The PDK used here is ASAP7 with modified .lib files: the timing, capacitance and power values were changed, while the .lef, .gds and wire RC files are unchanged. All results below are for the modified .lib, and differ from what the original PDK gives.

--- config.mk ---
export PLATFORM = asap7
export DESIGN_NAME = m_phy_lane_sync_ctrl
export DESIGN_NICKNAME = d
export VERILOG_FILES = /design/src/rtl/m_phy_lane_sync_ctrl.sv
export SDC_FILE = /design/constraint.sdc
export NUM_CORES = 1
export LEC_CHECK = 0
export BC_NLDM_LIB_FILES = /design/modified/asap7sc7p5t_AO_RVT_FF_nldm_211120.lib /design/modified/asap7sc7p5t_INVBUF_RVT_FF_nldm_220122.lib /design/modified/asap7sc7p5t_OA_RVT_FF_nldm_211120.lib /design/modified/asap7sc7p5t_SIMPLE_RVT_FF_nldm_211120.lib /design/modified/asap7sc7p5t_SEQ_RVT_FF_nldm_220123.lib
export BUFFER_PORTS_ARGS = -buffer_cell BUFx2_ASAP7_75t_R
export CORE_AREA = 1 1 12.2 12.4
export CORNER = BC
export CTS_BUF_LIST = BUFx8_ASAP7_75t_R
export DETAILED_ROUTE_END_ITERATION = 16
export DIE_AREA = 0 0 13.2 13.4
export PLACE_DENSITY_LB_ADDON = 0.25
export SLEW_MARGIN = 5
export SYNTH_ARGS = -nofsm -noshare
export SYNTH_HDL_FRONTEND = slang
export SYNTH_SLANG_ARGS = --single-unit
--- constraint.sdc ---
# times in ps, capacitances in fF
create_clock -name clk -period 1000 [get_ports clk]
set_input_delay 50 -clock clk [delete_from_list [all_inputs] [get_ports clk]]
set_output_delay 50 -clock clk [all_outputs]
set_load 1 [all_outputs]
--- src/rtl/m_phy_lane_sync_ctrl.sv ---
// Lane synchroniser for an M-PHY style deserializer: comma hunting, sync confirmation and loss tracking.
// Optional sync-loss statistics counter is built only when M_PHY_SYNC_STATS_EN is defined.
module m_phy_lane_sync_ctrl #(
    parameter logic [9:0]  COMMA_DEFAULT = 10'h0FA,
    parameter int unsigned CONFIRM_CNT   = 4,
    parameter int unsigned LOSS_THRESH   = 3
) (
    input  logic        clk,
    input  logic        reset,
    input  logic        sync_en,
    input  logic [9:0]  comma_cfg,
    input  logic [7:0]  comma_period,
    input  logic [9:0]  s2p_data,
    input  logic        s2p_valid,
    input  logic        s2p_align,
    output logic [9:0]  comma_char,
    output logic        unlock,
    output logic        lane_sync,
    output logic [9:0]  rx_data,
    output logic        rx_valid,
    output logic        rx_is_comma,
    output logic [3:0]  err_cnt,
    output logic [15:0] loss_cnt
);

    localparam int unsigned PERIOD_W = 8;
    localparam int unsigned GOOD_W   = 8;
    localparam int unsigned ERR_W    = 4;

    typedef enum logic [2:0] {
        DISABLED,
        WAIT_ALIGN,
        CONFIRM,
        SYNC,
        RELOCK
    } state_t;

    state_t              state;
    logic [PERIOD_W-1:0] period_cnt;
    logic [GOOD_W-1:0]   good_cnt;

    logic             is_comma_c;
    logic             at_slot_c;
    logic             good_c;
    logic             bad_c;
    logic [ERR_W-1:0] err_inc_c;

    // Symbol classification against the expected comma slot
    always_comb begin
        is_comma_c = (s2p_data == comma_char);
        at_slot_c  = (comma_period != 8'd0) && (period_cnt == (comma_period - 8'd1));
        good_c     = s2p_valid && is_comma_c && (at_slot_c || (comma_period == 8'd0));
        bad_c      = s2p_valid && (comma_period != 8'd0) && (is_comma_c != at_slot_c);
        err_inc_c  = (err_cnt == 4'hF) ? err_cnt : (err_cnt + 4'd1);
    end

    always_ff @(posedge clk) begin
        if (reset) begin
            state       <= DISABLED;
            comma_char  <= COMMA_DEFAULT;
            unlock      <= 1'b0;
            lane_sync   <= 1'b0;
            rx_data     <= 10'd0;
            rx_valid    <= 1'b0;
            rx_is_comma <= 1'b0;
            err_cnt     <= 4'd0;
            period_cnt  <= 8'd0;
            good_cnt    <= 8'd0;
`ifdef M_PHY_SYNC_STATS_EN
            loss_cnt    <= 16'd0;
`endif
        end else begin
            unlock      <= 1'b0;
            lane_sync   <= 1'b0;
            rx_valid    <= s2p_valid && (state == SYNC);
            rx_is_comma <= is_comma_c;
            if (state == SYNC) begin
                rx_data <= s2p_data;
            end

            if (state == DISABLED) begin
                comma_char <= comma_cfg;
            end

            // Period counter only runs while hunting or locked; a comma or a slot error restarts it
            if ((state == CONFIRM) || (state == SYNC)) begin
                if (s2p_valid) begin
                    period_cnt <= (is_comma_c || bad_c) ? 8'd0 : (period_cnt + 8'd1);
                end
            end else begin
                period_cnt <= 8'd0;
            end

            if (!sync_en) begin
                state <= DISABLED;
            end else begin
                case (state)
                    DISABLED: begin
                        state    <= WAIT_ALIGN;
                        good_cnt <= 8'd0;
                        err_cnt  <= 4'd0;
                    end
                    WAIT_ALIGN: begin
                        if (s2p_align) begin
                            state    <= CONFIRM;
                            good_cnt <= 8'd0;
                        end
                    end
                    CONFIRM: begin
                        if (!s2p_align) begin
                            state <= WAIT_ALIGN;
                        end else if (bad_c) begin
                            state  <= RELOCK;
                            unlock <= 1'b1;
                        end else if (good_c) begin
                            good_cnt <= good_cnt + 8'd1;
                            if ((good_cnt + 8'd1) == GOOD_W'(CONFIRM_CNT)) begin
                                state     <= SYNC;
                                lane_sync <= 1'b1;
                            end
                        end
                    end
                    SYNC: begin
                        if (!s2p_align) begin
                            state <= WAIT_ALIGN;
`ifdef M_PHY_SYNC_STATS_EN
                            if (loss_cnt != 16'hFFFF) loss_cnt <= loss_cnt + 16'd1;
`endif
                        end else begin
                            lane_sync <= 1'b1;
                            if (bad_c) begin
                                err_cnt <= err_inc_c;
                                if (err_inc_c >= ERR_W'(LOSS_THRESH)) begin
                                    state     <= RELOCK;
                                    unlock    <= 1'b1;
                                    lane_sync <= 1'b0;
`ifdef M_PHY_SYNC_STATS_EN
                                    if (loss_cnt != 16'hFFFF) loss_cnt <= loss_cnt + 16'd1;
`endif
                                end
                            end else if (good_c && (err_cnt != 4'd0)) begin
                                err_cnt <= err_cnt - 4'd1;
                            end
                        end
                    end
                    RELOCK: begin
                        state   <= WAIT_ALIGN;
                        err_cnt <= 4'd0;
                    end
                    default: state <= DISABLED;
                endcase
            end
        end
    end

`ifndef M_PHY_SYNC_STATS_EN
    assign loss_cnt = 16'd0;
`endif

endmodule

--- asap7_excerpts/config.mk ---
# Excerpt of asap7/config.mk
# A value set with ?= is a default, which the design's own settings replace.
export DONT_USE_CELLS          = *x1p*_ASAP7* *xp*_ASAP7*
export DONT_USE_CELLS          += SDF* ICG*
export PLACE_DENSITY ?= 0.60
export MIN_ROUTING_LAYER       ?= M2
export MIN_CLK_ROUTING_LAYER   ?= M4
export MAX_ROUTING_LAYER       ?= M7
--- asap7_excerpts/tech.lef ---
# Excerpt of asap7/lef/asap7_tech_1x_201209.lef
LAYER M1
  TYPE ROUTING ;
  DIRECTION VERTICAL ;
  PITCH 0.036 ;
  WIDTH 0.018 ;
END M1
LAYER M2
  TYPE ROUTING ;
  DIRECTION HORIZONTAL ;
  WIDTH 0.018 ;
  PITCH 0.045 0.036 ;
END M2
LAYER M3
  TYPE ROUTING ;
  DIRECTION VERTICAL ;
  PITCH 0.036 ;
  WIDTH 0.018 ;
END M3
LAYER M4
  TYPE ROUTING ;
  DIRECTION HORIZONTAL ;
  PITCH 0.048 ;
  WIDTH 0.024 ;
END M4
LAYER M5
  TYPE ROUTING ;
  DIRECTION VERTICAL ;
  PITCH 0.048 ;
  WIDTH 0.024 ;
END M5
LAYER M6
  TYPE ROUTING ;
  DIRECTION HORIZONTAL ;
  PITCH 0.064 ;
  WIDTH 0.032 ;
END M6
LAYER M7
  TYPE ROUTING ;
  DIRECTION VERTICAL ;
  PITCH 0.064 ;
  WIDTH 0.032 ;
  TYPE ROUTING ;
  DIRECTION VERTICAL ;
END M7
# Excerpt of asap7/lef/asap7sc7p5t_28_R_1x_220121a.lef
SITE asap7sc7p5t
  CLASS CORE ;
  SIZE 0.054 BY 0.270 ;
END asap7sc7p5t
--- asap7_excerpts/setRC.tcl ---
# Excerpt of asap7/setRC.tcl
# Resistance in kohm and capacitance in fF, per um of wire. Final timing uses extracted values instead.
set_layer_rc -layer M2 -resistance 4.62311E-02 -capacitance 1.84542E-01
set_layer_rc -layer M3 -resistance 3.63251E-02 -capacitance 1.53955E-01
set_layer_rc -layer M4 -resistance 2.03083E-02 -capacitance 1.89434E-01
set_layer_rc -layer M5 -resistance 1.93005E-02 -capacitance 1.71593E-01
set_layer_rc -layer M6 -resistance 1.18619E-02 -capacitance 1.76146E-01
set_layer_rc -layer M7 -resistance 1.25311E-02 -capacitance 1.47030E-01
set_wire_rc -signal -resistance 3.23151E-02 -capacitance 1.73323E-01
set_wire_rc -clock -resistance 5.13971E-02 -capacitance 1.44549E-01
--- asap7_excerpts/modified/cells.lib ---
/* modified .lib: these are not the original PDK's values */
/* An excerpt, not the whole library; the values are the modified ones that the flow read. It holds,
   for a selection of cell families, the type with the most instances after synthesis of run 1. It
   also covers part of the worst setup path after layout of run 1. Some of that path's arcs have
   their delay table, with only the index points near the path's slews and loads. Where several
   tables fit an arc's edges, the slowest sets its delay; tables that set no delay on this path are
   left out. Further tables are examples, with their first few index points only. All files have the
   units and conditions of the first. Everything else is left out. */
/* /design/modified/asap7sc7p5t_AO_RVT_FF_nldm_211120.lib (modified) */
library (asap7sc7p5t_AO_RVT_FF_nldm_211120) {
  delay_model : table_lookup;
  capacitive_load_unit (1,ff);
  leakage_power_unit : "1pW";
  time_unit : "1ps";
  voltage_unit : "1V";
  input_threshold_pct_fall : 50;
  input_threshold_pct_rise : 50;
  nom_voltage : 0.77;
  output_threshold_pct_fall : 50;
  output_threshold_pct_rise : 50;
  slew_lower_threshold_pct_fall : 10;
  slew_lower_threshold_pct_rise : 10;
  slew_upper_threshold_pct_fall : 90;
  slew_upper_threshold_pct_rise : 90;
  lu_table_template (delay_template_7x7_x1) {
    variable_1 : input_net_transition;
    variable_2 : total_output_net_capacitance;
  }
  power_lut_template (power_template_7x7_x1) {
    variable_1 : input_transition_time;
    variable_2 : total_output_net_capacitance;
  }
  cell (AO21x1_ASAP7_75t_R) {
    area : 0.08748;
    leakage_power () {
      value : 52.4897;
    }
    pin (Y) {
      direction : output;
      function : "(A1 * A2) + (B)";
      timing () {
        related_pin : "A1";
        timing_sense : positive_unate;
        timing_type : combinational;
        cell_rise (delay_template_7x7_x1) {
          index_1 ("5, 10, 20");
          index_2 ("0.72, 1.44");
          values ( \
            "16.7355, 19.8228", \
            "17.9271, 21.0195", \
            "19.9001, 23.049" \
          );
        }
      }
      internal_power () {
        related_pin : "B";
        when : "(!A1 * !A2)";
        rise_power (power_template_7x7_x1) {
          index_1 ("5, 10");
          index_2 ("0.72, 1.44");
          values ( \
            "0.117089, 0.122598", \
            "0.111467, 0.116" \
          );
        }
      }
    }
    pin (A1) {
      direction : input;
      capacitance : 0.545607;
      rise_capacitance : 0.545607;
      fall_capacitance : 0.538205;
    }
    pin (A2) {
      direction : input;
      capacitance : 0.558072;
      rise_capacitance : 0.558072;
      fall_capacitance : 0.557921;
    }
    pin (B) {
      direction : input;
      capacitance : 0.558327;
      rise_capacitance : 0.5516;
      fall_capacitance : 0.558327;
    }
  }
}
/* /design/modified/asap7sc7p5t_INVBUF_RVT_FF_nldm_220122.lib (modified) */
library (asap7sc7p5t_INVBUF_RVT_FF_nldm_211120) {
  lu_table_template (delay_template_7x7_x1) {
    variable_1 : input_net_transition;
    variable_2 : total_output_net_capacitance;
  }
  cell (BUFx2_ASAP7_75t_R) {
    area : 0.0729;
    leakage_power () {
      value : 98.2858;
    }
    pin (Y) {
      direction : output;
      function : "A";
      timing () {
        related_pin : "A";
        timing_sense : positive_unate;
        timing_type : combinational;
        cell_rise (delay_template_7x7_x1) {
          index_1 ("5, 10");
          index_2 ("1.44, 2.88, 5.76");
          values ( \
            "26.3076, 31.0489, 39.4561", \
            "29.4687, 34.1979, 42.6103" \
          );
        }
      }
    }
    pin (A) {
      direction : input;
      capacitance : 0.530879;
      rise_capacitance : 0.530879;
      fall_capacitance : 0.53057;
    }
  }
  cell (INVx1_ASAP7_75t_R) {
    area : 0.04374;
    leakage_power () {
      value : 18.5912;
    }
    pin (Y) {
      direction : output;
      function : "!A";
      timing () {
        related_pin : "A";
        timing_sense : negative_unate;
        timing_type : combinational;
        cell_rise (delay_template_7x7_x1) {
          index_1 ("5, 10");
          index_2 ("0.72, 1.44");
          values ( \
            "6.84692, 9.45037", \
            "8.79538, 11.6673" \
          );
        }
      }
    }
    pin (A) {
      direction : input;
      capacitance : 0.690553;
      rise_capacitance : 0.690515;
      fall_capacitance : 0.690553;
    }
  }
}
/* /design/modified/asap7sc7p5t_OA_RVT_FF_nldm_211120.lib (modified) */
library (asap7sc7p5t_OA_RVT_FF_nldm_211120) {
  lu_table_template (delay_template_7x7_x1) {
    variable_1 : input_net_transition;
    variable_2 : total_output_net_capacitance;
  }
  power_lut_template (power_template_7x7_x1) {
    variable_1 : input_transition_time;
    variable_2 : total_output_net_capacitance;
  }
  cell (OA211x2_ASAP7_75t_R) {
    area : 0.11664;
    leakage_power () {
      value : 80.2051;
    }
    pin (Y) {
      direction : output;
      function : "(A1 * B * C) + (A2 * B * C)";
      timing () {
        related_pin : "C";
        timing_sense : positive_unate;
        timing_type : combinational;
        when : "(A1 * A2 * B)";
        cell_fall (delay_template_7x7_x1) {
          index_1 ("5, 10, 20");
          index_2 ("1.44, 2.88");
          values ( \
            "30.6724, 33.9544", \
            "32.3978, 35.6948", \
            "36.105, 39.4075" \
          );
        }
      }
      internal_power () {
        related_pin : "C";
        when : "(!A1 * A2 * B)";
        rise_power (power_template_7x7_x1) {
          index_1 ("5, 10");
          index_2 ("1.44, 2.88");
          values ( \
            "0.282989, 0.290387", \
            "0.280365, 0.287512" \
          );
        }
      }
    }
    pin (A1) {
      direction : input;
      capacitance : 0.487049;
      rise_capacitance : 0.482975;
      fall_capacitance : 0.487049;
    }
    pin (A2) {
      direction : input;
      capacitance : 0.513377;
      rise_capacitance : 0.51306;
      fall_capacitance : 0.513377;
    }
    pin (B) {
      direction : input;
      capacitance : 0.393315;
      rise_capacitance : 0.393315;
      fall_capacitance : 0.387262;
    }
    pin (C) {
      direction : input;
      capacitance : 0.402535;
      rise_capacitance : 0.402535;
      fall_capacitance : 0.395228;
    }
  }
}
/* /design/modified/asap7sc7p5t_SIMPLE_RVT_FF_nldm_211120.lib (modified) */
library (asap7sc7p5t_SIMPLE_RVT_FF_nldm_250407) {
  lu_table_template (delay_template_7x7) {
    variable_1 : input_net_transition;
    variable_2 : total_output_net_capacitance;
  }
  cell (AND3x1_ASAP7_75t_R) {
    area : 0.08748;
    cell_leakage_power : 59.9685;
    leakage_power () {
      value : 59.9685;
    }
    pin (Y) {
      direction : output;
      function : "(A * B * C)";
      timing () {
        related_pin : "A";
        timing_sense : positive_unate;
        timing_type : combinational;
        cell_rise (delay_template_7x7) {
          index_1 ("5, 10");
          index_2 ("0.72, 1.44, 2.88");
          values ( \
            "19.4016, 22.5549, 27.9393", \
            "20.9484, 24.0841, 29.4601" \
          );
        }
      }
    }
    pin (A) {
      direction : input;
      capacitance : 0.476925;
      rise_capacitance : 0.476268;
      fall_capacitance : 0.476925;
    }
    pin (B) {
      direction : input;
      capacitance : 0.447086;
      rise_capacitance : 0.447086;
      fall_capacitance : 0.438931;
    }
    pin (C) {
      direction : input;
      capacitance : 0.471154;
      rise_capacitance : 0.471154;
      fall_capacitance : 0.462439;
    }
  }
  cell (NAND2x1_ASAP7_75t_R) {
    area : 0.08748;
    cell_leakage_power : 82.5158;
    leakage_power () {
      value : 82.5158;
    }
    pin (Y) {
      direction : output;
      function : "(!A) + (!B)";
      timing () {
        related_pin : "A";
        timing_sense : negative_unate;
        timing_type : combinational;
        cell_rise (delay_template_7x7) {
          index_1 ("5, 10, 20");
          index_2 ("0.72, 1.44");
          values ( \
            "11.71, 14.7334", \
            "14.1849, 17.2264", \
            "18.5644, 22.1833" \
          );
        }
      }
    }
    pin (A) {
      direction : input;
      capacitance : 1.08977;
      rise_capacitance : 1.08977;
      fall_capacitance : 1.05576;
    }
    pin (B) {
      direction : input;
      capacitance : 1.09136;
      rise_capacitance : 1.08973;
      fall_capacitance : 1.09136;
    }
  }
  cell (NOR2x1_ASAP7_75t_R) {
    area : 0.08748;
    cell_leakage_power : 30.7348;
    leakage_power () {
      value : 30.7348;
    }
    pin (Y) {
      direction : output;
      function : "(!A * !B)";
      timing () {
        related_pin : "B";
        timing_sense : negative_unate;
        timing_type : combinational;
        cell_fall (delay_template_7x7) {
          index_1 ("10, 20, 40, 80");
          index_2 ("2.88, 5.76, 11.52");
          values ( \
            "22.0136, 33.9148, 57.3687", \
            "27.318, 39.3948, 62.933", \
            "35.013, 49.9697, 74.1655", \
            "45.2525, 65.0676, 95.3013" \
          );
        }
      }
    }
    pin (A) {
      direction : input;
      capacitance : 1.02407;
      rise_capacitance : 0.989585;
      fall_capacitance : 1.02407;
    }
    pin (B) {
      direction : input;
      capacitance : 1.03794;
      rise_capacitance : 1.03794;
      fall_capacitance : 1.0361;
    }
  }
  cell (OR2x2_ASAP7_75t_R) {
    area : 0.08748;
    cell_leakage_power : 70.4873;
    leakage_power () {
      value : 70.4873;
    }
    pin (Y) {
      direction : output;
      function : "(A) + (B)";
    }
    pin (A) {
      direction : input;
      capacitance : 0.57986;
      rise_capacitance : 0.567126;
      fall_capacitance : 0.57986;
    }
    pin (B) {
      direction : input;
      capacitance : 0.577762;
      rise_capacitance : 0.577762;
      fall_capacitance : 0.577186;
    }
  }
  cell (OR5x1_ASAP7_75t_R) {
    area : 0.11664;
    pin (Y) {
      direction : output;
      function : "(A) + (B) + (C) + (D) + (E)";
      timing () {
        related_pin : "D";
        timing_sense : positive_unate;
        timing_type : combinational;
        cell_fall (delay_template_7x7) {
          index_1 ("5, 10");
          index_2 ("0.72, 1.44, 2.88");
          values ( \
            "51.7957, 57.0976, 65.7098", \
            "53.3545, 58.6594, 67.2496" \
          );
        }
      }
    }
    pin (A) {
      direction : input;
      capacitance : 0.573013;
      rise_capacitance : 0.573013;
      fall_capacitance : 0.57109;
    }
    pin (B) {
      direction : input;
      capacitance : 0.527703;
      rise_capacitance : 0.516195;
      fall_capacitance : 0.527703;
    }
    pin (C) {
      direction : input;
      capacitance : 0.525679;
      rise_capacitance : 0.513612;
      fall_capacitance : 0.525679;
    }
    pin (D) {
      direction : input;
      capacitance : 0.526089;
      rise_capacitance : 0.513085;
      fall_capacitance : 0.526089;
    }
    pin (E) {
      direction : input;
      capacitance : 0.567265;
      rise_capacitance : 0.553434;
      fall_capacitance : 0.567265;
    }
  }
  cell (TIELOx1_ASAP7_75t_R) {
    area : 0.04374;
    cell_leakage_power : 0.857512;
    leakage_power () {
      value : 0.857512;
    }
    pin (L) {
      direction : output;
      function : "0";
    }
  }
  cell (XNOR2x2_ASAP7_75t_R) {
    area : 0.16038;
    cell_leakage_power : 84.9008;
    leakage_power () {
      value : 84.9008;
    }
    pin (Y) {
      direction : output;
      function : "(A * B) + (!A * !B)";
    }
    pin (A) {
      direction : input;
      capacitance : 0.995661;
      rise_capacitance : 0.989764;
      fall_capacitance : 0.995661;
    }
    pin (B) {
      direction : input;
      capacitance : 0.933193;
      rise_capacitance : 0.933193;
      fall_capacitance : 0.84476;
    }
  }
  cell (XOR2x2_ASAP7_75t_R) {
    area : 0.16038;
    pin (Y) {
      direction : output;
      function : "(A * !B) + (!A * B)";
      timing () {
        related_pin : "B";
        timing_sense : non_unate;
        timing_type : combinational;
        cell_rise (delay_template_7x7) {
          index_1 ("40, 80");
          index_2 ("1.44, 2.88, 5.76, 11.52");
          values ( \
            "44.2545, 47.7803, 53.8088, 64.6605", \
            "52.9701, 56.5006, 62.5406, 73.3967" \
          );
        }
      }
    }
    pin (A) {
      direction : input;
      capacitance : 0.91616;
      rise_capacitance : 0.845221;
      fall_capacitance : 0.91616;
    }
    pin (B) {
      direction : input;
      capacitance : 0.995201;
      rise_capacitance : 0.995201;
      fall_capacitance : 0.989184;
    }
  }
}
/* /design/modified/asap7sc7p5t_SEQ_RVT_FF_nldm_220123.lib (modified) */
library (asap7sc7p5t_SEQ_RVT_FF_nldm_220123) {
  lu_table_template (delay_template_7x7) {
    variable_1 : input_net_transition;
    variable_2 : total_output_net_capacitance;
  }
  power_lut_template (passive_power_template_7x1) {
    variable_1 : input_transition_time;
  }
  cell (DFFHQNx1_ASAP7_75t_R) {
    area : 0.2916;
    leakage_power () {
      value : 117.544;
    }
    pin (QN) {
      direction : output;
      function : "IQN";
      timing () {
        related_pin : "CLK";
        timing_sense : non_unate;
        timing_type : rising_edge;
        cell_rise (delay_template_7x7) {
          index_1 ("20, 40, 80");
          index_2 ("0.72, 1.44, 2.88");
          values ( \
            "46.9857, 51.119, 57.8717", \
            "51.5809, 55.7218, 62.4721", \
            "57.5625, 61.7031, 68.4548" \
          );
        }
      }
    }
    pin (CLK) {
      direction : input;
      capacitance : 0.448929;
      rise_capacitance : 0.445006;
      fall_capacitance : 0.448929;
      internal_power () {
        when : "(!D * !QN)";
        fall_power (passive_power_template_7x1) {
          index_1 ("5, 10");
          values ( \
            "0.832129, 0.825412" \
          );
        }
      }
    }
    pin (D) {
      direction : input;
      capacitance : 0.534361;
      rise_capacitance : 0.534361;
      fall_capacitance : 0.53256;
    }
    ff (IQN,IQNN) {
      clocked_on : "CLK";
      next_state : "!D";
    }
  }
}
(results with the modified .lib)
* After elaboration in Yosys (flattened, before gate mapping)
Index checks and enable logic that the tools add are counted.
** Operators by class
- $add $sub $neg :: 5
- Magnitude comparators :: 1
- Eq/ne operators :: 19
- Multiplexer cells :: 34
- Bitwise logic cells :: 2
- Reduce and logical (&&, ||, !) cells :: 22
** Operators by type and width (number)
- 8-bit two-way mux :: 5
- 3-bit two-way mux :: 8
- 8-bit case mux with 3 select lines :: 1
- 8-bit by 1-bit adder with 8-bit output (second input constant) :: 2
- 4-bit two-way mux :: 4
- 1-bit two-way mux :: 12
- 3-bit case mux with 4 select lines :: 1
- 10-bit == test :: 1
- 2-bit inequality test (second input constant) :: 5
- 8-bit by 3-bit == test with 1-bit output (second input constant) :: 1
- 8-bit == test :: 1
- 8-bit zero test :: 1
- 4-bit case mux with 2 select lines :: 1
- 8-bit nonzero test :: 1
- 8-bit by 1-bit subtractor with 8-bit output (second input constant) :: 1
- 1-bit logical AND :: 7
- 3-bit by 2-bit == test with 1-bit output (second input constant) :: 2
- 3-bit by 2-bit inequality test with 1-bit output (second input constant) :: 2
- 6-bit AND reduction :: 1
- 2-bit OR reduction :: 3
- 5-bit AND reduction :: 1
- 4-bit by 1-bit adder with 4-bit output (second input constant) :: 1
- 4-bit == test (second input constant) :: 1
- 4-bit by 2-bit >= comparator with 1-bit output (second input constant) :: 1
- other kinds (15) :: 19
** Word-level totals
- Bits in registers :: 47
- Bits of input ports :: 33
- Output and inout bits :: 44
- Logic and storage cells :: 93

* Logic depth before layout (Yosys ltp)
Gate-level depths: netlist of run 1.
- Depth after elaboration :: 10
- Gate-level depth with buffers :: 9
- Gate-level depth less buffers :: 8

* Worst setup path after synthesis of run 1
No wires, ideal clock.
- Kind :: input -> register
- From :: input port comma_period[4]
- To :: register period_cnt[2]
- Library setup time :: 19.1 ps
- Data arrival time :: 364.8 ps
- Data required time :: 980.9 ps
- Setup slack :: 616.1 ps
- Cell stages on the path :: 9
- Buffers on the path :: 1
- Cells stage by stage :: OR5x1 -> OA211x2 -> AO21x1 -> OA221x2 -> XOR2x2 -> OR2x2 -> AND4x1 -> BUFx6f -> AND3x1
** On the way
- Longest elaborated chain between the ends :: 7
- Elaborated cells between the ends (all ways) :: 9
- Those cells by class :: add/sub (1); eq/ne (2); mux (1); reduce/logical (5)
** Ends and longest elaborated chain
- start: declaration :: RTL line 12 : input logic [7:0] comma_period,
- 8-bit by 1-bit subtractor with 8-bit output :: RTL line 51 : at_slot_c = (comma_period != 8'd0) && (period_cnt == (comma_period - 8'd1));
- 8-bit == test :: RTL line 51
- 1-bit logical AND :: RTL line 51
- 1-bit inequality test :: RTL line 53 : bad_c = s2p_valid && (comma_period != 8'd0) && (is_comma_c != at_slot_c);
- 1-bit logical AND (*) :: RTL line 53
- 1-bit logical OR (*) :: RTL line 88 : period_cnt <= (is_comma_c || bad_c) ? 8'd0 : (period_cnt + 8'd1);
- 8-bit two-way mux (*) :: RTL line 88
- end signal: assignment :: RTL line 88
- end: declaration :: RTL line 39 : logic [PERIOD_W-1:0] period_cnt;
Every way passes the cells marked *; elsewhere a longest branch is shown, timed or not.
A chain may end at the register's enable or synchronous reset.

* Final worst setup path of run 1
- From :: register comma_char[3]
- To :: register state[0]
** On the way
- Longest elaborated chain between the ends :: 6
- Elaborated cells between the ends (all ways) :: 12
- Those cells by class :: eq/ne (5); mux (3); reduce/logical (4)
** Ends and longest elaborated chain
- start: declaration :: RTL line 16 : output logic [9:0] comma_char,
- start signal: assignment :: RTL line 82 : comma_char <= comma_cfg;
- 10-bit == test (*) :: RTL line 50 : is_comma_c = (s2p_data == comma_char);
- 1-bit inequality test :: RTL line 53
- 1-bit logical AND :: RTL line 53
- 3-bit two-way mux :: RTL line 112 : end else if (bad_c) begin
- 3-bit two-way mux :: RTL line 110 : if (!s2p_align) begin
- 3-bit case mux with 4 select lines :: RTL line 97 : case (state)
- end signal: assignment :: RTL line 99 : state <= WAIT_ALIGN;
- end signal: assignment :: RTL line 111 : state <= WAIT_ALIGN;
- end signal: assignment :: RTL line 113 : state <= RELOCK;
- end: declaration :: RTL line 38 : state_t state;
Marked as above.

* Use of the excerpt's cells after synthesis of run 1
** Cells by type
- INVx1 :: number 48, area 2.100 µm²
- DFFHQNx1 :: number 47, area 13.705 µm²
- BUFx2 :: number 27, area 1.968 µm²
- AO21x1 :: number 26, area 2.274 µm²
- OA211x2 :: number 24, area 2.799 µm²
- AND3x1 :: number 21, area 1.837 µm²
- OR2x2 :: number 19, area 1.662 µm²
- NAND2x1 :: number 16, area 1.400 µm²
- NOR2x1 :: number 13, area 1.137 µm²
- XNOR2x2 :: number 11, area 1.764 µm²
- XOR2x2 :: number 7, area 1.123 µm²
- OR5x1 :: number 3, area 0.350 µm²
- TIELOx1 :: number 1, area 0.044 µm²
- other types (19) :: number 90, area 10.293 µm²
- all cells :: number 353, area 42.457 µm²

* Slew, load and delay along the final worst setup path of run 1
Loads are pin plus wire capacitance. Wire resistance can move a delay away from a plain table lookup.
** Launch
- Kind :: register -> register
- Clock arrival at the launching flip-flop :: 80.1 ps
** Arc by arc
- DFFHQNx1 :: arc CLK->QN, transitions rise->rise, wire delay to the input 0.0 ps, input slew 25.6 ps, load 2.07 fF, cell delay 55.3 ps
- XNOR2x2 :: arc A->Y, transitions rise->fall, wire delay to the input 0.3 ps, input slew 26.5 ps, load 0.74 fF, cell delay 37.9 ps
- OR5x1 :: arc D->Y, transitions fall->fall, wire delay to the input 0.1 ps, input slew 9.4 ps, load 0.80 fF, cell delay 53.7 ps
- OR3x1 :: arc A->Y, transitions fall->fall, wire delay to the input 0.1 ps, input slew 19.4 ps, load 6.76 fF, cell delay 63.4 ps
- XOR2x2 :: arc B->Y, transitions fall->rise, wire delay to the input 1.6 ps, input slew 66.2 ps, load 4.26 fF, cell delay 56.2 ps
- NOR2x1 :: arc B->Y, transitions rise->fall, wire delay to the input 0.4 ps, input slew 25.1 ps, load 5.03 fF, cell delay 38.7 ps
- OR4x1 :: arc B->Y, transitions fall->fall, wire delay to the input 0.4 ps, input slew 70.9 ps, load 0.52 fF, cell delay 57.7 ps
- OA211x2 :: arc C->Y, transitions fall->fall, wire delay to the input 0.1 ps, input slew 16.5 ps, load 0.65 fF, cell delay 33.0 ps
** At the end point
- Data arrival time :: 478.9 ps
- Data required time :: 1079.2 ps
- Setup slack :: 600.3 ps

(results with the modified .lib)
==> results of run 1 <==
## what timing repair did
action	4_1_cts	5_1_grt
hold buffers	4	1
endpoints found under the setup margin	0	0
endpoints found under the hold margin	4	1
## through the flow
stage | utilization, % | hold WS [ps] | setup WS [ps] | instances
4_1_cts | 39.9 | 0.715 | 602 | 493
5_1_grt | 39.9 | 5.02 | 591 | 494
3_5_place_dp | 38.8 | 56.7 | 563 | 482
2_1_floorplan | - | 49.0 | 616 | 368
3_3_place_gp | 38.8 | 56.9 | 570 | 482
6_report | 39.9 | 6.51 | 600 | 494
## final cells by class
class	count	area [um2]	area share, %
clock buffer	5	0.875	1.78
tap	82	2.39	4.87
sequential	47	13.7	27.9
timing repair buffer	65	4.74	9.64
clock inverter	2	0.146	0.297
inverter	48	2.10	4.27
tie	16	0.700	1.42
multi-input combinational	229	24.5	49.8
## per-layer routing
layer  routed length (um)  up-vias
M3                    415      160
M6                      0        0
M5                     54        0
M7                      0        -
M1                      -     1302
M4                     49       58
M2                    379     1724
## worst max-delay path, stage by stage (launching register included)
cell and delay, ps:
DFFHQNx1_ASAP7_75t_R 55, XNOR2x2_ASAP7_75t_R 38, OR5x1_ASAP7_75t_R 54, OR3x1_ASAP7_75t_R 63, XOR2x2_ASAP7_75t_R 56, NOR2x1_ASAP7_75t_R 39, OR4x1_ASAP7_75t_R 58, OA211x2_ASAP7_75t_R 33
## synth_stat cells, drive strengths merged
master	number
AO31	2
OR3	18
NAND2	16
AO21	26
NAND3	1
AO32	1
AOI21	2
OR2	19
INV	48
OR4	8
TIELO	1
OA211	24
AND5	1
XOR2	7
AO211	2
BUF	28
DFFHQN	47
OAI21	10
OA221	1
OR5	3
NOR2	13
NOR3	1
OA31	1
OAI22	4
AND3	21
OA21	7
AO22	1
AND4	7
AO221	6
AND2	16
XNOR2	11
## state kept, by name, summed over array words and instances, names as in the netlist
register / cells
comma_char: 10
period_cnt: 8
err_cnt: 4
rx_data: 10
unlock: 1
rx_valid: 1
good_cnt: 8
state: 3
lane_sync: 1
rx_is_comma: 1
## worst max-delay path by stage
| stage | startpoint | to | cells past startpoint |
|---|---|---|---|
| global route | comma_char[3]$_SDFFE_PP1P_ | state[0]$_SDFFE_PP0P_ | 7 |
| CTS | comma_char[3]$_SDFFE_PP1P_ | state[0]$_SDFFE_PP0P_ | 7 |
| detailed placement | comma_period[0] | state[0]$_SDFFE_PP0P_ | 9 |
| global placement | comma_period[0] | state[0]$_SDFFE_PP0P_ | 9 |
| finish | comma_char[3]$_SDFFE_PP1P_ | state[0]$_SDFFE_PP0P_ | 7 |
| floorplan | comma_period[4] | period_cnt[2]$_SDFFE_PP0P_ | 9 |
## power by group through the flow
stage | clock network [W] | logic, W | registers (W)
3_5_place_dp | 0 | 0.0000257 | 0.0000870
4_1_cts | 0.0000514 | 0.0000261 | 0.0000838
3_3_place_gp | 0 | 0.0000256 | 0.0000870
2_1_floorplan | 0 | 0.0000199 | 0.0000868
6_report | 0.0000504 | 0.0000262 | 0.0000838
5_1_grt | 0.0000534 | 0.0000274 | 0.0000840
## logic make-up (layout without fill, tap and decap cells)
group	after synthesis	after routing	share of synthesized area (%)
other	1	16	0.103
AOI/OAI and AO/OA	87	87	24.2
xor gates and xnor gates	18	18	6.80
and+or+nand+nor	124	124	26.7
DFF	47	47	32.3
buffers and inverters	76	120	9.92
==> results list, run 1 <==
- Result of the run: completed
* Placed wire-length estimate after detailed placement: 696 um
* Ratio of cells with drive above 1 in the final layout: 39.3%
- Routed Wire Length: 898 um
- Total congestion overflow: 0
* Total global-route track usage: 6.16%
- Global routing consumed, on the M3 layer, 11.7% of the routing resources.
- Sw Share: 21.4%
- CTS saw 47 sinks.
- The worst path uses 40.0% of the clock period.
- The path with the worst hold slack has its endpoint at rx_valid$_SDFF_PP0_.
- In the global route stage, M2 resource usage came out at 13.9%.
* Arrival time worst endpoint: 479 ps
- Number of global-route vias before repair: 2993
- Number of buffers inserted by port buffering: 60
* Via density per instance: 6.57
- Maximum ir drop on the vdd rail: 1370 uV
- Of all nets on the critical path, the largest fanout is 7.
- Number of antenna repair diodes: 0
- The detailed router placed 3244 vias in this run.
- Number of max-slew violations in the final report: 0
* Number of gates given a new drive strength after cts: 0
* Total chip power: 0.000160 W
- Area contributors post-synth: DFFHQNx1_ASAP7_75t_R 32%, OA211x2_ASAP7_75t_R 6.6%, AO21x1_ASAP7_75t_R 5.4%
* Gpl congestion: 0.535
- Cell depth of the worst flop-to-flop path: 7
- Clock root buffer master: BUFx8_ASAP7_75t_R
- Per report_power, the combinational group accounts for 16.3% of the total.
- Die Outline Area: 177 um2
- After floorplanning, the core was sized to cover 123 um2.
- In this run the most critical hold path is launched from s2p_valid.
* Pre-Repair DR Iteration Count: 2
* Setup repair bufs after CTS: 0
* Worst reg2reg path endpoint: state[0]$_SDFFE_PP0P_
- The clock passes through at most 2 buffers.
- The first global-routing pass estimated 1420 um of wire.
* Io pins: 77
- The share of total power dissipated in the clock network is 31.4%.
- Clock buffers created by TritonCTS: 5
- Power per Cell Area: 3260 nW/um2
* Type of origin of the critical path: register
- The later pin in the worst-skew pair is clocked with a latency of 81 ps.
* Number of DRC violations after detailed routing: 0
- In this run, the number of DRC markers left after iteration 0 of detailed routing was 64.
- Reg power frac: 52.3%
- Internal power comes to 0.000126 W.
- Once the floorplan was initialized, standard cells occupied 34.5% of the core.
- Derived from the worst setup path, the maximum achievable clock frequency is 2500 MHz.
- Gate count of the mapped netlist: 353
- The H-tree generated during clock tree synthesis spans 2 levels.
* Warnings from Yosys: 1
* Transition time at the pin with the least slew margin: 153 ps
- Once layout is done, the placed cells without fillers occupy 49.1 um2.
- After synthesis, flip-flops and latches occupy 32.3% of the total area.
* Max_cap viols: 0
* Switching Power: 0.0000343 W
* Type of the worst min-delay path: input port to register
- Crit Reg-Reg Startpoint: comma_char[3]$_SDFFE_PP1P_
- Reg-to-reg slack, setup: 600 ps
- The routed design could run at a clock period as short as 400 ps.
* Setup TNS: 0 ps
- Post-layout net count: 445
- Averaged over all synthesized cells, the footprint is 0.120 um2.
- Setup repair after global routing missed its margin: no
- In this run the remaining antenna-violating nets after routing total 0.
- Entering global routing, the biggest net connects 27 pins.
- Most common cell after layout, fill and taps aside: BUFx2_ASAP7_75t_R
- Synthesized cell area: 42.5 um2
- Total leakage power: 24.6 nW
- Number of unique standard cell types used by synthesis: 32
* WS Path Type: register to register
- In this run the core area contains 41 standard-cell rows.
* Hold Violations, Final: 0
- Post-DR wirelength/cell: 1.82 um
- Number of cells on the worst hold path: 2
- Fraction of post-synthesis cell area in the top cell type by area: 32.3%
* Layer with the highest usage: M2
- Kind of end point of the critical path: register
- Fill cells in the final layout number 624.
* Data required, critical path: 1079 ps
* Final setup violation count: 0
* Post-placement cell area: 47.8 um2
- Max-slew headroom: 52.3%
* Clock tree skew after final layout: 4.24 ps
- Yosys top cell by area: DFFHQNx1_ASAP7_75t_R
- TritonCTS built the clock tree.
* Leading cell types in the layout, fill and taps excluded: 65 x BUFx2_ASAP7_75t_R, 48 x INVx1_ASAP7_75t_R, 47 x DFFHQNx1_ASAP7_75t_R, 26 x AO21x1_ASAP7_75t_R, 24 x OA211x2_ASAP7_75t_R
- The die is 13.4 um tall.
- Die width: 13.2 um
- Area grow syn2layout: 15.8%
* Flip-flop and latch count after synthesis: 47
- Reg clk slew, reported paths: 26 ps
* Fraction of M4 tracks used by global routing: 1.80%
(Power assumes the default switching activity.)
==> run 2: changes to the inputs <==
clock period = 360 ps   (was 1000 ps; I/O delays follow)
(results with the modified .lib)
==> results list, run 2 (same netlist as run 1, synthesis figures left out) <==
- The worst hold path terminates at rx_valid$_SDFF_PP0_.
- Final setup violation count: 13 (+13)
- The maximum buffer depth of the clock tree came to 2 (unchanged).
* Wire length the detailed router placed on M2: 398 um (+5.0%)
- The initial standard-cell utilization of the core is 34.5% (unchanged).
- The die height is 13.4 um (unchanged).
- Post-layout net count: 497 (+12%)
- Clock net sink count: 47 (unchanged)
- Cell chain of the critical path: XNOR2x2, OR5x1, OR3x2, BUFx3, OAI21x1, OAI21x1, AO31x2, OR3x1, OAI22x1
- Gpl congestion: 0.564 (+5.5%)
- The ratio of final minimum period to clock period is 104% (+64 points).
- The total of max-cap violations is 0 (unchanged).
- Worst reg2reg path endpoint: err_cnt[3]$_SDFFE_PP0P_
* Die Outline Area: 177 um2 (unchanged)
- Violated checks: hold timing, setup timing
- Source-to-sink clock delay at the later pin of the worst-skew pair: 80 ps (about the same)
- The die width came to 13.2 um (unchanged).
- Most common cell after layout, fill and taps aside: BUFx2_ASAP7_75t_R
- Setup repair after global routing missed its margin: yes
- The number of cells traversed by the worst register-to-register path is 9 (+2).
- The global-route wire length before repair came to 1470 um (+3.4%).
* Footprint of the multi-input gates: 24.8 um2 (+1.3%)
- The min-delay analysis places its worst path in the category input port to register.
- M3 wire len: 427 um (+2.9%)
* Final Cell Area: 54.0 um2 (+10%)
* Final period demand of the worst path: 375 ps (-24.7 ps)
* Seq. cell area: 13.7 um2 (unchanged)
- The count of final max-slew check failures came to 0 (unchanged).
- Filler cell count in the final layout: 633 (+1.4%)
- Combinational power share: 17.9% (+1.6 points)
* Area grow syn2layout: 27.3%
- The slowest stage of the critical path belongs to the cell OR3x2_ASAP7_75t_R.
- The overall global routing resource usage came to 6.30% (+0.14 points).
* WS Path Type: register to register
- The worst hold path depth was 3 (+1).
* Arrival time worst endpoint: 442 ps (-37 ps)
- Hold slack: -0.410 ps (-6.92 ps)
- Final setup margin: -14.9 ps (-615 ps)
* Power per Cell Area: 8860 nW/um2 (+170%)
* Post-placement cell area: 50.8 um2 (+6.4%)
* Buf/Inv on CP: 1 (+1)
- Post-DR wirelength/cell: 1.71 um (-6.1%)
- The number of cell rows came to 41 (unchanged).
* Number of antenna repair diodes: 0 (unchanged)
* Sw Share: 21.3% (-0.061 points)
- The DRC marker count from the first detailed-route iteration was 59 (-7.8%).
- Reg-to-reg slack, setup: -15 ps (-615 ps)
* Crit Reg-Reg Startpoint: comma_char[8]$_SDFFE_PP0P_
- The CTS clock-pin slew for the worst setup and hold paths came to 26 ps (about the same).
- Hold Violations, Final: 1 (+1)
- The share of post-route cells with drive strength above 1 was 47.1% (+7.8 points).
- Kind of end point of the critical path: register
- The share of the core filled with cells is 43.9% (+4.0 points).
* Total leakage power: 30.4 nW (+23%)
* Clock Power Share: 33.6% (+2.2 points)
* Total number of vias: 3443 (+6.1%)
- The internal cell power is 0.000377 W (+200%).
- Clock root buffer master: BUFx8_ASAP7_75t_R
- TritonCTS clock tree: done
- Amount of wire on M4 after detailed routing: 60 um (+22%)
- The startpoint identified for the worst hold timing path is s2p_valid.
* Maximum ir drop on the vdd rail: 4460 uV (+220%)
- The number of nets with antenna violations after routing was 0 (unchanged).
- The highest net fanout along the worst path was 6 (-1).
- The number of buffers inserted by port buffering was 60 (unchanged).
- Via density per instance: 6.29 (-4.1%)
* Leading cell types in the layout, fill and taps excluded: 81 x BUFx2_ASAP7_75t_R, 48 x INVx1_ASAP7_75t_R, 47 x DFFHQNx1_ASAP7_75t_R, 35 x BUFx3_ASAP7_75t_R, 26 x AO21x1_ASAP7_75t_R
- The worst clock skew was 3.56 ps (-0.685 ps).
- H-tree depth: 2 (unchanged)
* Placed wire-length estimate after detailed placement: 720 um (+3.4%)
* Pre-Repair DR Iteration Count: 4 (+2)
* Top Family by Delay on Critical Path: simple AND/OR/NAND/NOR gates
- The area of the core came to 123 um2 (unchanged).
* Number of DRC violations after detailed routing: 0 (unchanged)
* Leading registers by flop count: comma_char x10, rx_data x10
* Most numerous cell on the critical path: OAI21x1_ASAP7_75t_R
- Type of origin of the critical path: register
- The maximum number of pins on one net before global-route repair came to 27 (unchanged).
- Data required, critical path: 427 ps (-652 ps)
* Total congestion overflow: 0 (unchanged)
* Clock buffers created by TritonCTS: 5 (unchanged)
- The measured slew at the worst slew-check pin is 152 ps (-0.436 ps).
- The most critical setup path has its startpoint at comma_char[8]$_SDFFE_PP0P_.
* Routed Wire Length: 934 um (+4.0%)
* Max Clk Rate: 2670 MHz (+6.6%)
- Number of global-route vias before repair: 3205 (+7.1%)
- Reg power frac: 48.5% (-3.8 points)
- The boundary pin count was 77 (unchanged).
- The flow ran to the end, but the final reports show violations.
- Max-slew headroom: 52.4% (+0.14 points)
- Worst path max stage delay: 58 ps (-6 ps)
* Switching Power: 0.000102 W (+200%)
run 2: cell count changes in the layout (fill, tap and decap cells not counted), sizes merged:
cell and delta:
BUF +53
run 2: metrics by stage:
stage	TNS, ps	setup WS, ps	cells	power [W]
4_1_cts	-103	-17.2	543	0.000480
2_1_floorplan	-73.6	-9.86	368	0.000296
3_3_place_gp	-260	-27.7	516	0.000321
3_5_place_dp	-309	-31.2	516	0.000321
5_1_grt	-241	-23.7	547	0.000492
6_report	-110	-14.9	547	0.000479
run 2: worst max-delay path by stage:
| stage | to | cells past startpoint |
|---|---|---|
| after floorplan | period_cnt[2]$_SDFFE_PP0P_ | 8 |
| after global placement | err_cnt[1]$_SDFFE_PP0P_ | 10 |
| after detailed placement | err_cnt[1]$_SDFFE_PP0P_ | 10 |
| after CTS | err_cnt[3]$_SDFFE_PP0P_ | 9 |
| after global routing | err_cnt[0]$_SDFFE_PP0P_ | 9 |
| final | err_cnt[3]$_SDFFE_PP0P_ | 9 |
run 2: repair_timing:
item	in CTS	in global routing
hold buffers	19	2
endpoints found under the setup margin	17	17
gates resized for setup	2	4
hold endpoints to repair	17	2
pin swaps	10	10
setup buffers	1	2
run 2: layout make-up:
cell class | instances | share of cell area, %
Timing Repair Buffer | 117 | 16.9
Multi-Input combinational cell | 229 | 45.9
Clock buffer | 6 | 1.94
Tie cell | 16 | 1.29
Clock inverter | 2 | 0.324
Inverter | 48 | 3.88
Sequential cell | 47 | 25.4
Tap cell | 82 | 4.42
run 2: routing by layer:
metal  global-route usage, %  share of wire, %  up-vias
M4                      2.00               6.4       58
M7                         0                 0        -
M1                         -                 -     1407
M5                      2.60               5.1        0
M3                      11.9                46      182
M6                         0                 0        0
M2                      14.4                43     1796
run 2: power by group through the flow:
stage                     registers (W)  clock network, W   logic, W
final                          0.000232          0.000161  0.0000857
after global routing           0.000233          0.000169  0.0000895
after CTS                      0.000232          0.000163  0.0000850
after detailed placement       0.000241                 0  0.0000796
after global placement         0.000241                 0  0.0000796
after floorplan                0.000241                 0  0.0000554
run 2: worst reg2reg max path: cells and delay by family, from the launching register on:
family	cells	stage delay [ps]
and+or+nand+nor	3	157
AOI/OAI and AO/OA	4	70
DFF	1	54
buffers and inverters	1	45
xor gates and xnor gates	1	36
